===== src/rtl/oram_access_ctrl.sv =====
// One ORAM access: position-map remap, root-to-leaf path scrub, root re-insert; 2D+5-cycle fixed latency.
// No response backpressure, one access in flight; ORAM_STATS_EN adds saturating access/hit/overflow counters.
module oram_access_ctrl #(
  parameter int D     = 6,
  parameter int K     = 3,
  parameter int A     = 8,
  parameter int VW    = 8 * A,
  parameter int TUP_W = 1 + (D - 1) + D + VW
`ifdef ORAM_STATS_EN
  , parameter int CNT_W = 16
`endif
) (
  input  logic               clk,
  input  logic               rst_n,
  input  logic               req_valid,
  output logic               req_ready,
  input  logic               req_we,
  input  logic [D-1:0]       req_bnum,
  input  logic [VW-1:0]      req_wdata,
  output logic               rsp_valid,
  output logic [VW-1:0]      rsp_rdata,
  output logic               rsp_hit,
  output logic               overflow,
`ifdef ORAM_STATS_EN
  output logic [CNT_W-1:0]   stat_acc,
  output logic [CNT_W-1:0]   stat_hit,
  output logic [CNT_W-1:0]   stat_ovf,
`endif
  input  logic [D-2:0]       rnd_leaf,
  output logic               pm_re,
  output logic               pm_we,
  output logic [D-1:0]       pm_addr,
  output logic [D-1:0]       pm_wdata,
  input  logic [D-1:0]       pm_rdata,
  output logic               bk_re,
  output logic               bk_we,
  output logic [D-1:0]       bk_addr,
  output logic [K*TUP_W-1:0] bk_wdata,
  input  logic [K*TUP_W-1:0] bk_rdata
);
  localparam int LVL_W = $clog2(D);

  typedef enum logic [2:0] {IDLE, PM_RD, PM_WR, PATH_RD, PATH_WB, ROOT_RD, ROOT_WB, DONE} state_t;

  state_t            state_q, state_d;
  logic [D-1:0]      bnum_q, bnum_d;
  logic              we_q, we_d;
  logic [VW-1:0]     wdata_q, wdata_d;
  logic [D-2:0]      new_leaf_q, new_leaf_d;
  logic [D-2:0]      old_leaf_q, old_leaf_d;
  logic [VW-1:0]     val_q, val_d;
  logic              hit_q, hit_d;
  logic [LVL_W-1:0]  level_q, level_d;
  logic [D-1:0]      node_q, node_d;
  logic              ovf_q, ovf_d;
  logic [VW-1:0]     rsp_rdata_q, rsp_rdata_d;
  logic              rsp_hit_q, rsp_hit_d;
  logic              root_full;
  logic              found;
  logic              placed;
  logic [TUP_W-1:0]  tup;
  logic [TUP_W-1:0]  new_tup;

  assign pm_addr   = bnum_q;
  assign pm_wdata  = {1'b1, new_leaf_q};
  assign overflow  = ovf_q;
  assign rsp_rdata = rsp_rdata_q;
  assign rsp_hit   = rsp_hit_q;

  always_comb begin
    root_full = 1'b1;
    for (int j = 0; j < K; j++) begin
      root_full = root_full & bk_rdata[j*TUP_W + TUP_W - 1];
    end
  end

  always_comb begin
    state_d     = state_q;
    bnum_d      = bnum_q;
    we_d        = we_q;
    wdata_d     = wdata_q;
    new_leaf_d  = new_leaf_q;
    old_leaf_d  = old_leaf_q;
    val_d       = val_q;
    hit_d       = hit_q;
    level_d     = level_q;
    node_d      = node_q;
    ovf_d       = ovf_q;
    rsp_rdata_d = rsp_rdata_q;
    rsp_hit_d   = rsp_hit_q;
    req_ready   = 1'b0;
    rsp_valid   = 1'b0;
    pm_re       = 1'b0;
    pm_we       = 1'b0;
    bk_re       = 1'b0;
    bk_we       = 1'b0;
    bk_addr     = '0;
    bk_wdata    = bk_rdata;
    found       = hit_q;
    placed      = 1'b0;
    tup         = '0;
    new_tup     = {1'b1, new_leaf_q, bnum_q, (we_q ? wdata_q : val_q)};
    case (state_q)
      IDLE: begin
        req_ready = 1'b1;
        if (req_valid) begin
          bnum_d     = req_bnum;
          we_d       = req_we;
          wdata_d    = req_wdata;
          new_leaf_d = rnd_leaf;
          val_d      = '0;
          hit_d      = 1'b0;
          state_d    = PM_RD;
        end
      end
      PM_RD: begin
        pm_re   = 1'b1;
        state_d = PM_WR;
      end
      PM_WR: begin
        // An unmapped block still walks a random path so the access looks the same.
        pm_we      = 1'b1;
        old_leaf_d = pm_rdata[D-1] ? pm_rdata[D-2:0] : rnd_leaf;
        level_d    = '0;
        node_d     = D'(1);
        state_d    = PATH_RD;
      end
      PATH_RD: begin
        bk_re   = 1'b1;
        bk_addr = node_q - D'(1);
        state_d = PATH_WB;
      end
      PATH_WB: begin
        bk_we   = 1'b1;
        bk_addr = node_q - D'(1);
        for (int j = 0; j < K; j++) begin
          tup = bk_rdata[j*TUP_W +: TUP_W];
          if (tup[TUP_W-1] && (tup[VW +: D] == bnum_q)) begin
            bk_wdata[j*TUP_W + TUP_W - 1] = 1'b0;
            if (!found) begin
              val_d = tup[VW-1:0];
              found = 1'b1;
            end
          end
        end
        hit_d = found;
        if (level_q == LVL_W'(D - 1)) begin
          state_d = ROOT_RD;
        end else begin
          node_d  = {node_q[D-2:0], old_leaf_q[level_q]};
          level_d = level_q + LVL_W'(1);
          state_d = PATH_RD;
        end
      end
      ROOT_RD: begin
        bk_re   = 1'b1;
        state_d = ROOT_WB;
      end
      ROOT_WB: begin
        bk_we = 1'b1;
        for (int j = 0; j < K; j++) begin
          if (!placed && !bk_rdata[j*TUP_W + TUP_W - 1]) begin
            bk_wdata[j*TUP_W +: TUP_W] = new_tup;
            placed = 1'b1;
          end
        end
        if (root_full) ovf_d = 1'b1;
        rsp_rdata_d = val_q;
        rsp_hit_d   = hit_q;
        state_d     = DONE;
      end
      DONE: begin
        rsp_valid = 1'b1;
        state_d   = IDLE;
      end
      default: state_d = IDLE;
    endcase
  end

  always_ff @(posedge clk or negedge rst_n) begin
    if (!rst_n) begin
      state_q     <= IDLE;
      bnum_q      <= '0;
      we_q        <= 1'b0;
      wdata_q     <= '0;
      new_leaf_q  <= '0;
      old_leaf_q  <= '0;
      val_q       <= '0;
      hit_q       <= 1'b0;
      level_q     <= '0;
      node_q      <= '0;
      ovf_q       <= 1'b0;
      rsp_rdata_q <= '0;
      rsp_hit_q   <= 1'b0;
    end else begin
      state_q     <= state_d;
      bnum_q      <= bnum_d;
      we_q        <= we_d;
      wdata_q     <= wdata_d;
      new_leaf_q  <= new_leaf_d;
      old_leaf_q  <= old_leaf_d;
      val_q       <= val_d;
      hit_q       <= hit_d;
      level_q     <= level_d;
      node_q      <= node_d;
      ovf_q       <= ovf_d;
      rsp_rdata_q <= rsp_rdata_d;
      rsp_hit_q   <= rsp_hit_d;
    end
  end

`ifdef ORAM_STATS_EN
  logic [CNT_W-1:0] stat_acc_q, stat_acc_d;
  logic [CNT_W-1:0] stat_hit_q, stat_hit_d;
  logic [CNT_W-1:0] stat_ovf_q, stat_ovf_d;

  always_comb begin
    stat_acc_d = stat_acc_q;
    stat_hit_d = stat_hit_q;
    stat_ovf_d = stat_ovf_q;
    if ((state_q == IDLE) && req_valid && (stat_acc_q != '1)) stat_acc_d = stat_acc_q + CNT_W'(1);
    if ((state_q == DONE) && rsp_hit_q && (stat_hit_q != '1)) stat_hit_d = stat_hit_q + CNT_W'(1);
    if ((state_q == ROOT_WB) && root_full && (stat_ovf_q != '1)) stat_ovf_d = stat_ovf_q + CNT_W'(1);
  end

  always_ff @(posedge clk or negedge rst_n) begin
    if (!rst_n) begin
      stat_acc_q <= '0;
      stat_hit_q <= '0;
      stat_ovf_q <= '0;
    end else begin
      stat_acc_q <= stat_acc_d;
      stat_hit_q <= stat_hit_d;
      stat_ovf_q <= stat_ovf_d;
    end
  end

  assign stat_acc = stat_acc_q;
  assign stat_hit = stat_hit_q;
  assign stat_ovf = stat_ovf_q;
`endif
endmodule

===== config.mk =====
export PLATFORM = ihp-sg13g2
export DESIGN_NAME = oram_access_ctrl
export DESIGN_NICKNAME = d
export VERILOG_FILES = /design/src/rtl/oram_access_ctrl.sv
export SDC_FILE = /design/constraint.sdc
export NUM_CORES = 1
export LEC_CHECK = 0
export BUFFER_PORTS_ARGS = -buffer_cell sg13g2_buf_2
export CAP_MARGIN = 0
export CORE_MARGIN = 20
export CORE_UTILIZATION = 51
export CTS_BUF_LIST = sg13g2_buf_16
export DETAILED_ROUTE_END_ITERATION = 8
export PLACE_DENSITY = 0.79
export SYNTH_ARGS = -nofsm -noshare
export SYNTH_HDL_FRONTEND = slang
export SYNTH_SLANG_ARGS = --single-unit

===== constraint.sdc =====
create_clock -name clk -period 1.7 [get_ports clk]
set_input_delay 0.17 -clock clk [delete_from_list [all_inputs] [get_ports clk]]
set_output_delay 0.17 -clock clk [all_outputs]
set_load 0.02 [all_outputs]

---- Yosys cells after proc, flatten, opt, wreduce, memory -nomap -nowiden ----
Index checks and enable logic that the tools add are counted.
operators by class
  eq/ne operators ......................... 13
  reduce and logical (&&, ||, !) cells .... 19
  add/subtract/negate cells ............... 2
  magnitude comparators ................... 1
  multiplexer cells ....................... 49
  bitwise operators ....................... 2
operators by type and width
  kind                   number
  $mux W64               8
  $mux W75               4
  $mux W76               2
  $pmux W64 S2           1
  $pmux W3 S8            1
  $mux W1                20
  $eq A6 B6 Y1           3
  $eq A3 B3 Y1 const B   5
  $mux W6                2
  $pmux W6 S2            1
  $mux W3                3
  $pmux W1 S2            4
  $reduce_and A2 Y1      4
  $eq A3 B2 Y1 const B   2
  $pmux W3 S2            1
  $reduce_or A2 Y1       3
  $sub A6 B1 Y6 const B  1
  $logic_and A1 B1 Y1    5
  $mux W5                1
  $logic_not A1 Y1       4
  $lt A3 B4 Y1 const B   1
  $ne A2 B2 Y1 const B   2
  $reduce_bool A2 Y1     2
  $add A3 B1 Y3 const B  1
  other kinds (4)        5
storage, ports and cells
  flip-flop bits (word level) ............. 224
  output and inout bits ................... 318
  word-level logic and storage cells ...... 99

---- Longest topological paths before layout ----
Gate-level depths: netlist (run 1).
  word-level depth ........................ 10
  depth in mapped cells ................... 11
  gate-level depth less buffers ........... 6

---- Worst setup path before layout (run 1) ----
Ideal clock, no wire load.
  path kind ............................... flip-flop to output port
  from .................................... register state_q[2]
  to ...................................... output bk_wdata[160]
  stages on the path, launching flop included .. 12
  setup slack ............................. 262 ps
  required time ........................... 1530 ps
  arrival ................................. 1268 ps
  cell sequence ........................... dfrbpq_1 buf_8 inv_2 nor2_1 nand2_1 buf_4 nor3_1 buf_2 buf_8 buf_4 nor2_1 a21oi_1
between the ends
  word-level cells in the longest chain between the ends .. 2
ends and longest elaborated chain
  element                 RTL line  source
  from (decl)             45        state_t state_q, state_d;
  from (signal assigned)  196       state_q <= state_d;
  $eq A3 B3 Y1            103       case (state_q)
  $mux W75                103
  to (decl)               38        output logic [K*TUP_W-1:0] bk_wdata,
No other way between the ends.

---- Worst setup path in the final report (run 1) ----
  from .................................... register state_q[2]
  to ...................................... output bk_wdata[144]
Same word-level chain as after synthesis.

==> results.yml, run 1 <==
status:
  status: "finished clean"
synth:
  synth_most_common_cell: "a21oi_1"
  synth_ff_type: "dfrbpq_1"
  synth_mux_area_share_pct: 17.1
  synth_compound_area_share_pct: 13.7
  synth_area_leaders: "dfrbpq_1 (43%), mux2_1 (17%), a21oi_1 (9.7%)"
  synth_largest_area_cell: "dfrbpq_1"
  synth_seq_cells: 224
  syn_area_mm2: 0.0253
  yosys-top-cells-count: "a21oi_1 (271), mux2_1 (239), dfrbpq_1 (224), nor2_1 (207), nand2_1 (80)"
  syn_avg_cell_area_um2: 16.5
  syn_nets: 1848
  synth_cell_types: 30
  synth-simple-area-share_pct: 17.0
  synth_seq_area_share_pct: 43.3
  yosys_warnings: 1
  synth_cells: 1535
  synth_comb_area_leader: "multiplexers"
  synthXorXnorAreaFrac_pct: 1.26
  yosysTopAreaCellShare_pct: 43.3
critical_path:
  rr_worst_depth: 8
  worstPathMaxFanout: 8
  end_kind: "primary output"
  cp_slowest_stage_delay_ps: 200
  critical_path.top_delay_family: "buffers and inverters"
  worstPathRequired_ps: 1530
  path_buf_inv: 5
  critPathKind: "flip-flop to primary output"
  path_cells: "inv_4 -> nor2_2 -> nand2_2 -> nor3_2 -> buf_8 -> buf_2 -> buf_8 -> mux2_1 -> buf_2"
  cp-start-kind: "flip-flop"
  arrival_ps: 1450
  path_depth: 9
  critPathSlowestCell: "dfrbpq_2"
run:
  cap_violations: 0
pwr:
  pwr-share-comb_pct: 35.2
  p_switching_mw: 7.07
  p_int_mw: 16.5
  pwr-share-clk_pct: 18.5
  leakage_nw: 1210
  power_density_mw_per_mm2: 696
  seq_power_share_pct: 46.4
  finalPower_mw: 23.6
  ir_worst_vdd_mv: 11.1
  switching_share_pct: 30.0
detailed_routing:
  routed_wirelength_um: 80700
  vias: 14700
  detail_route.iter0.violations: 902
  vias_per_cell: 6.30
  wl_metal2_um: 38900
  ant_nets: 0
  wl_metal4_um: 3860
  wl_metal3_um: 37900
  post_drt_wl_per_cell_um: 34.6
  dr.pass1.iters: 5
  route.detailed.drc: 0
timing:
  setup_ws_ps: 76.3
  fin_crit_sh_pct: 95.5
  maxSlewViolCount: 0
  finalSetupViolations: 0
  tightest_slew_ps: 281
  clock_skew_ps: 7.93
  slew_headroom_pct: 88.8
  drv_fanout: 0
  final_hold_viol_count: 0
  min_period_ps: 1620
  rsz0062_at_grt: "yes"
  clock.fmax_ghz: 0.616
global_routing:
  grt_pass1_wl_um: 115000
  grt_pass1_vias: 14600
  grt_max_degree: 9
  grtUsageTotal_pct: 14.5
  antenna_found_initial: 0
  grt_overflow: 0
floorplanning:
  initial_core_util_pct: 52.0
  die_width_um: 263
  n_tap_cell: 0
  coreArea_mm2: 0.0487
  die-area_mm2: 0.0691
  rows: 58
  die_height_um: 263
  io_pins: 631
min_path:
  hold_path_class: "primary input to flip-flop"
  hold_depth: 2
clock_network:
  clk_path_buf_depth: 3
  cts_sinks: 224
  postCtsHoldBufs: 0
  cts_root_buffer: "buf_16"
  clk_pin_slew_worst_paths_ps: 30
  numCtsBuffers: 33
  cts_max_level: 2
  insertion_delay_ps: 250
  cts_tree: "built"
placement:
  gp_congestion: 0.655
  dp_hpwl_um: 67300
  dp_worst_setup_slack_ps: -126
  io_buffers: 629
final_layout:
  multi_input_area_mm2: 0.0125
  synthToLayoutAreaGrowth_pct: 33.8
  regArea_mm2: 0.0110
  drive_above_1_share_pct: 34.5
  antennaDiodeCount: 0
  fillers: 2274
  nets: 2645
[metal layers]
metal / global-route usage, % / up-vias / part of all wire, %
Metal3: 24.6 / 572 / 47
Metal5: 0 / - / 0.0099
Metal4: 0.728 / 6 / 4.8
Metal1: - / 7109 / -
Metal2: 33.6 / 6981 / 48
[state kept, by name (all words and copies together) (netlist names), 3 cells and up]
register / cells
rsp_rdata: 64
node_q: 6
wdata_q: 64
old_leaf_q: 5
pm_addr: 6
level_q: 3
new_leaf_q: 5
val_q: 64
state_q: 3
[final cells by class]
type / count / area share, %
Inverter: 18 / 0.305
Multi-Input combinational cell: 1155 / 37.0
Timing Repair Buffer: 899 / 25.8
Clock buffer: 33 / 4.42
Tie cell: 1 / 0.0214
Sequential cell: 224 / 32.4
[path summary, 6_finish.rpt]
kind                                 endpoint         start  slack (ps)
worst max-delay path            bk_wdata[144]    state_q[2]          80
worst min-delay path               wdata_q[3]  req_wdata[3]         110
worst max register to register      val_q[21]    pm_addr[3]         110
worst min register to register        rsp_hit       rsp_hit         290
max in group asynchronous       rsp_rdata[21]         rst_n         850
min in group asynchronous         wdata_q[26]         rst_n         190
[cells in the final DEF (no fill, tap or decap)]
cell / n
buf_8: 41
nor2b_1: 72
nand3_1: 73
dfrbpq_2: 7
nor3_2: 7
nand3b_1: 2
inv_4: 1
nand2_1: 78
buf_16: 39
a21oi_2: 12
a22oi_1: 67
dfrbpq_1: 217
nand2b_1: 67
nor2_2: 3
mux2_1: 239
buf_1: 162
and3_1: 1
a21oi_1: 259
tiehi: 1
nand4_1: 1
o21ai_1: 30
a21o_1: 1
nor4_2: 1
and4_1: 1
inv_1: 17
xnor2_1: 10
and2_1: 6
buf_4: 15
nor3_1: 5
xor2_1: 12
buf_2: 675
nor4_1: 2
nor2_1: 204
nand2_2: 2
[timing repair]
| action | 4_1_cts | 5_1_grt |
|---|---|---|
| setup buffers | 3 | 14 |
| pin swaps | 4 | 7 |
| endpoints found under the setup margin | 242 | 232 |
| resized for setup | 20 | 98 |
[power by group through the flow]
stage | Combinational [mW] | Clock (mW) | Sequential (mW)
2_1_floorplan | 4.99 | 0 | 10.8
3_3_place_gp | 7.78 | 0 | 10.9
3_5_place_dp | 7.93 | 0 | 10.9
4_1_cts | 8.02 | 4.35 | 10.9
5_1_grt | 8.83 | 4.52 | 11.1
6_report | 8.29 | 4.35 | 10.9
[stage by stage]
stage	std cells	setup TNS [ps]	util, %	hold slack (ps)	area [µm²]
2_1_floorplan	1535	0	-	262	25300
3_3_place_gp	2281	-2530	64.7	267	31500
3_5_place_dp	2281	-4880	64.7	270	31500
4_1_cts	2317	0	68.0	79.2	33200
5_1_grt	2330	-107	69.6	77.1	33900
6_report	2330	0	69.6	111	33900
[cells by family (layout without fill, tap and decap cells)]
family                    after synthesis  count (layout)
buffers and inverters                 155             950
other                                   1               1
AOI/OAI and AO/OA                     369             369
muxes                                 239             239
DFF                                   224             224
and+or+nand+nor                       525             525
xor gates and xnor gates               22              22
Power figures use the tool's default switching activity.
==> inputs of run 2 (changes only) <==
--- a/config.mk
+++ b/config.mk
@@ -8,5 +8,4 @@
 export BUFFER_PORTS_ARGS = -buffer_cell sg13g2_buf_2
 export CAP_MARGIN = 0
-export CORE_MARGIN = 20
 export CORE_UTILIZATION = 51
 export CTS_BUF_LIST = sg13g2_buf_16
==> constraint.sdc (replaced) <==
create_clock -name clk -period 1.7 [get_ports clk]
set_input_delay 0 -clock clk [delete_from_list [all_inputs] [get_ports clk]]
set_output_delay 0 -clock clk [all_outputs]
set_load 0.02 [all_outputs]
==> run 2 against run 1 <==
Clock skew up 5.2 ps. Hold slack got worse by 71 ps. Clock-buffer cell count did not move. Largest cell class unchanged. Register-to-register slack worse by 30 ps. Critical endpoint is now rsp_rdata[25]. Final cell count rose by 9.2%. Power up 1.7%.
==> results.yml, run 2 (synthesis results as in run 1) <==
detailed_routing:
  vias_per_cell: 6.57
  routed_wirelength_um: 91800
  post_drt_wl_per_cell_um: 36.1
  dr.pass1.iters: 5
  detail_route.iter0.violations: 1357
  vias: 16700
  ant_nets: 0
  route.detailed.drc: 0
critical_path:
  cp-startpoint: "state_q[2]"
  worstPathRequired_ps: 1830
  arrival_ps: 1750
  critPathSlowestCell: "buf_1"
  critical_path.top_delay_family: "buffers and inverters"
  end_kind: "flip-flop"
  critPathKind: "flip-flop to flip-flop"
  r2r-end: "rsp_rdata[25]"
  cp_slowest_stage_delay_ps: 280
  setup.worst_path.end: "rsp_rdata[25]"
  path_depth: 8
  cp_common_cell: "buf_1"
  r2r_slack_ps: 80
  rr_worst_depth: 8
  worstPathMaxFanout: 8
  path_cells: "inv_2 -> nor2_2 -> nand2_2 -> buf_1 -> buf_1 -> buf_1 -> buf_1 -> mux2_1"
  cp-start-kind: "flip-flop"
  reg2reg_from: "state_q[2]"
  path_buf_inv: 5
global_routing:
  grt_pass1_wl_um: 131000
  grt_max_degree: 9
  grtUsageTotal_pct: 17.2
  grt_pass1_vias: 16200
  grt_overflow: 0
  antenna_found_initial: 0
clock_network:
  cts_tree: "built"
  clk_path_buf_depth: 3
  cts_max_level: 2
  cts_root_buffer: "buf_16"
  insertion_delay_ps: 250
  numCtsBuffers: 33
  clk_pin_slew_worst_paths_ps: 30
  cts_sinks: 224
timing:
  final_hold_viol_count: 0
  maxSlewViolCount: 0
  clock_skew_ps: 13.1
  finalSetupViolations: 0
  drv_fanout: 0
  clock.fmax_ghz: 0.616
  min_period_ps: 1620
  fin_crit_sh_pct: 95.5
  tightest_slew_ps: 316
  slew_headroom_pct: 87.4
final_layout:
  regArea_mm2: 0.0110
  drive_above_1_share_pct: 30.6
  multi_input_area_mm2: 0.0125
  final_common_cell: "buf_2"
  nets: 2860
  design_area_mm2: 0.0367
  synthToLayoutAreaGrowth_pct: 45.0
  fillers: 1870
  instances_no_fill: 2545
  layout_common_cells: "buf_2 (691), a21oi_1 (271), mux2_1 (239), dfrbpq_1 (220), dlygate4sd3_1 (212)"
  antennaDiodeCount: 0
placement:
  io_buffers: 629
  placed_cells: 2288
  placed_area_mm2: 0.0316
  gp_congestion: 0.648
  dp_hpwl_um: 66500
floorplanning:
  initial_core_util_pct: 52.0
  die_width_um: 258
  rows: 58
  coreArea_mm2: 0.0487
  n_tap_cell: 0
  io_pins: 631
  die_height_um: 258
  die-area_mm2: 0.0665
status:
  status: "finished clean"
pwr:
  power_density_mw_per_mm2: 653
  finalPower_mw: 24.0
  leakage_nw: 1130
  ir_worst_vdd_mv: 12.4
min_path:
  hold_path_class: "primary input to flip-flop"
run:
  cap_violations: 0
[run 2: changes by cell type in the layout (fill, tap and decap cells not counted), moves of 6 or more]
cell	delta
dlygate4sd3_1	+212
buf_8	-23
buf_2	+16
buf_1	+14
a21oi_1	+12
a21oi_2	-12
buf_16	-6
[run 2: how the worst min path moves through the flow]
| stage | start | to | slack [ps] | cells past startpoint |
|---|---|---|---|---|
| after floorplan | rst_n | hit_q | 100 | 0 |
| after global placement | req_wdata[37] | wdata_q[37] | 190 | 2 |
| after detailed placement | req_wdata[32] | wdata_q[32] | 190 | 2 |
| after CTS | pm_rdata[1] | old_leaf_q[1] | 10 | 4 |
| after global routing | bk_rdata[52] | val_q[52] | 40 | 4 |
| final | pm_rdata[1] | old_leaf_q[1] | 40 | 4 |
[run 2: timing repair]
action,4_1_cts,5_1_grt
setup buffers,6,6
setup endpoints to repair,80,201
hold endpoints to repair,147,0
cloned,0,0
pin swaps,3,4
hold buffers,212,0
resized for setup,3,29
[run 2: area by class of cell]
class	count	share of cell area [%]
Inverter	18	0.272
Clock buffer	33	4.07
Multi-Input combinational cell	1155	34.0
Tie cell	1	0.0198
Timing Repair Buffer	1114	31.8
Sequential cell	224	29.9
[run 2: report_power, final]
part / internal [mW] / switching, mW
logic: 3.98 / 4.67
registers: 9.88 / 1.07
clock network: 2.82 / 1.56
total: 16.7 / 7.30
[run 2: routing by layer]
metal / GRT usage (%) / vias up / wire length [µm]
Metal2: 41.6 / 7902 / 43100
Metal4: 2.65 / 19 / 9040
Metal5: 0 / - / 74
Metal1: - / 7527 / -
Metal3: 26.3 / 1260 / 39500
[run 2: per-stage QoR]
stage | util, % | TNS (ps) | setup slack, ps | hold WS, ps
after global routing | 75.4 | -16.3 | -12.3 | 35.9
after CTS | 75.1 | 0 | 11.9 | 13.5
after detailed placement | 64.8 | -3130 | -93.5 | 193
after floorplan | - | 0 | 316 | 97.0
final | 75.4 | 0 | 77.1 | 39.7
after global placement | 64.8 | 0 | 1.79 | 193
[run 2: worst register-to-register path, delay by kind of cell (launching register included)]
family	cells	stage delay (ps)
buffers and inverters	5	950
AND/OR/NAND/NOR	2	120
multiplexers	1	230
flip-flops	1	200
==> inputs of run 3 (changes only) <==
RECOVER_POWER = 100   (was unset)
==> run 3 against run 2 <==
Hold slack better by 6.5 ps. Power down 0.63%. Core utilization down 0.38 points. Maximum frequency about the same. Largest power group unchanged. Final cell count unchanged.
==> results.yml, run 3 (synthesis results as in run 1) <==
placement:
  dp_hpwl_um: 66500
  dp_worst_setup_slack_ps: -93.5
  io_buffers: 629
  gp_congestion: 0.648
  placed_area_mm2: 0.0316
final_layout:
  antennaDiodeCount: 0
  fillers: 1934
  design_area_mm2: 0.0366
  nets: 2860
  layout_common_cells: "buf_2 (607), a21oi_1 (271), buf_1 (262), mux2_1 (239), dfrbpq_1 (220)"
  synthToLayoutAreaGrowth_pct: 44.3
  drive_above_1_share_pct: 27.2
  postLayoutCoreUtil_pct: 75.0
  final_common_cell: "buf_2"
critical_path:
  rr_worst_depth: 8
  worstPathRequired_ps: 1820
  worstPathMaxFanout: 8
  critPathKind: "flip-flop to flip-flop"
  arrival_ps: 1750
  end_kind: "flip-flop"
  cp-start-kind: "flip-flop"
  cp-startpoint: "state_q[2]"
  reg2reg_from: "state_q[2]"
clock_network:
  cts_root_buffer: "buf_16"
  clk_path_buf_depth: 3
  insertion_delay_ps: 250
  cts_tree: "built"
  clk_pin_slew_worst_paths_ps: 30
  numCtsBuffers: 33
  cts_max_level: 2
  cts_sinks: 224
pwr:
  leakage_nw: 1120
  p_int_mw: 16.6
  pwr-share-clk_pct: 18.4
  seq_power_share_pct: 45.9
  power_density_mw_per_mm2: 652
  switching_share_pct: 30.5
  p_switching_mw: 7.28
  pwr-share-comb_pct: 35.7
  ir_worst_vdd_mv: 12.3
detailed_routing:
  vias: 16700
  routed_wirelength_um: 91600
  ant_nets: 0
  post_drt_wl_per_cell_um: 36.0
  vias_per_cell: 6.54
  dr.pass1.iters: 5
  detail_route.iter0.violations: 1281
  route.detailed.drc: 0
  wl_metal4_um: 8980
  wl_metal3_um: 39500
  wl_metal2_um: 43100
  top_layer: "Metal5"
timing:
  clock.fmax_ghz: 0.617
  min_period_ps: 1620
  setup_ws_ps: 78.6
  finalSetupViolations: 0
  slew_headroom_pct: 87.7
  maxSlewViolCount: 0
  final_hold_viol_count: 0
  fin_crit_sh_pct: 95.4
  clock_skew_ps: 11.1
  tightest_slew_ps: 308
  drv_fanout: 0
global_routing:
  grt_overflow: 0
  grt_pass1_vias: 16200
  grt_max_degree: 9
  grt_pass1_wl_um: 131000
  grtUsageTotal_pct: 17.2
  antenna_found_initial: 0
floorplanning:
  io_pins: 631
  rows: 58
  initial_core_util_pct: 52.0
  coreArea_mm2: 0.0487
  n_tap_cell: 0
  die_height_um: 258
  die_width_um: 258
  die-area_mm2: 0.0665
min_path:
  min_from: "pm_rdata[1]"
  hold_path_class: "primary input to flip-flop"
  hold_depth: 4
status:
  status: "finished clean"
run:
  cap_violations: 0
[run 3: changes by cell type in the layout (fill, tap and decap cells not counted)]
cell   before  now
buf_1     176  262
buf_2     691  607
buf_8      18   16
[run 3: stage by stage]
| stage | cells | power, mW | setup TNS, ps | hold slack [ps] |
|---|---|---|---|---|
| after floorplan | 1535 | 15.8 | 0 | 97.0 |
| after global placement | 2288 | 18.6 | 0 | 193 |
| after detailed placement | 2288 | 18.8 | -3130 | 193 |
| after CTS | 2539 | 23.6 | 0 | 13.5 |
| after global routing | 2545 | 24.7 | -15.5 | 35.9 |
| final | 2545 | 23.8 | 0 | 46.2 |
[run 3: per-layer routing]
| layer | global-route usage, % | vias to the layer above |
|---|---|---|
| Metal3 | 26.3 | 1219 |
| Metal4 | 2.65 | 18 |
| Metal1 | - | 7529 |
| Metal2 | 41.6 | 7884 |
| Metal5 | 0 | - |
[run 3: power by group through the flow]
stage	logic [mW]	registers, mW	clock network [mW]
after global routing	9.04	11.1	4.53
after global placement	7.75	10.9	0
after detailed placement	7.91	10.9	0
after CTS	8.29	10.9	4.36
after floorplan	4.99	10.8	0
final	8.51	10.9	4.38
[run 3: area by class of cell]
type / instances / area, µm² / area share (%)
Clock buffer: 33 / 1500 / 4.09
Inverter: 18 / 99.8 / 0.273
Multi-Input combinational cell: 1155 / 12500 / 34.1
Sequential cell: 224 / 11000 / 30.0
Tie cell: 1 / 7.26 / 0.0199
Timing Repair Buffer: 1114 / 11500 / 31.4
[run 3: timing repair]
action                                 in CTS  in global routing
resized for setup                           3                 29
setup endpoints to repair                  80                201
pin swaps                                   3                  4
hold buffers                              212                  0
endpoints found under the hold margin     147                  0
setup buffers                               6                  6
[run 3: path summary, 6_finish.rpt]
path | to | slack [ps]
min in group asynchronous | rsp_rdata[23] | 500
setup reg to reg | rsp_rdata[25] | 80
setup / recovery | rsp_rdata[25] | 80
hold / removal | old_leaf_q[1] | 50
max in group asynchronous | rsp_rdata[37] | 370
hold reg to reg | old_leaf_q[0] | 290
[run 3: critical path: stages (launching register included)]
cell	delay, ps
dfrbpq_1	200
inv_2	60
nor2_2	50
nand2_2	70
buf_1	100
buf_1	220
buf_1	280
buf_1	280
mux2_1	230
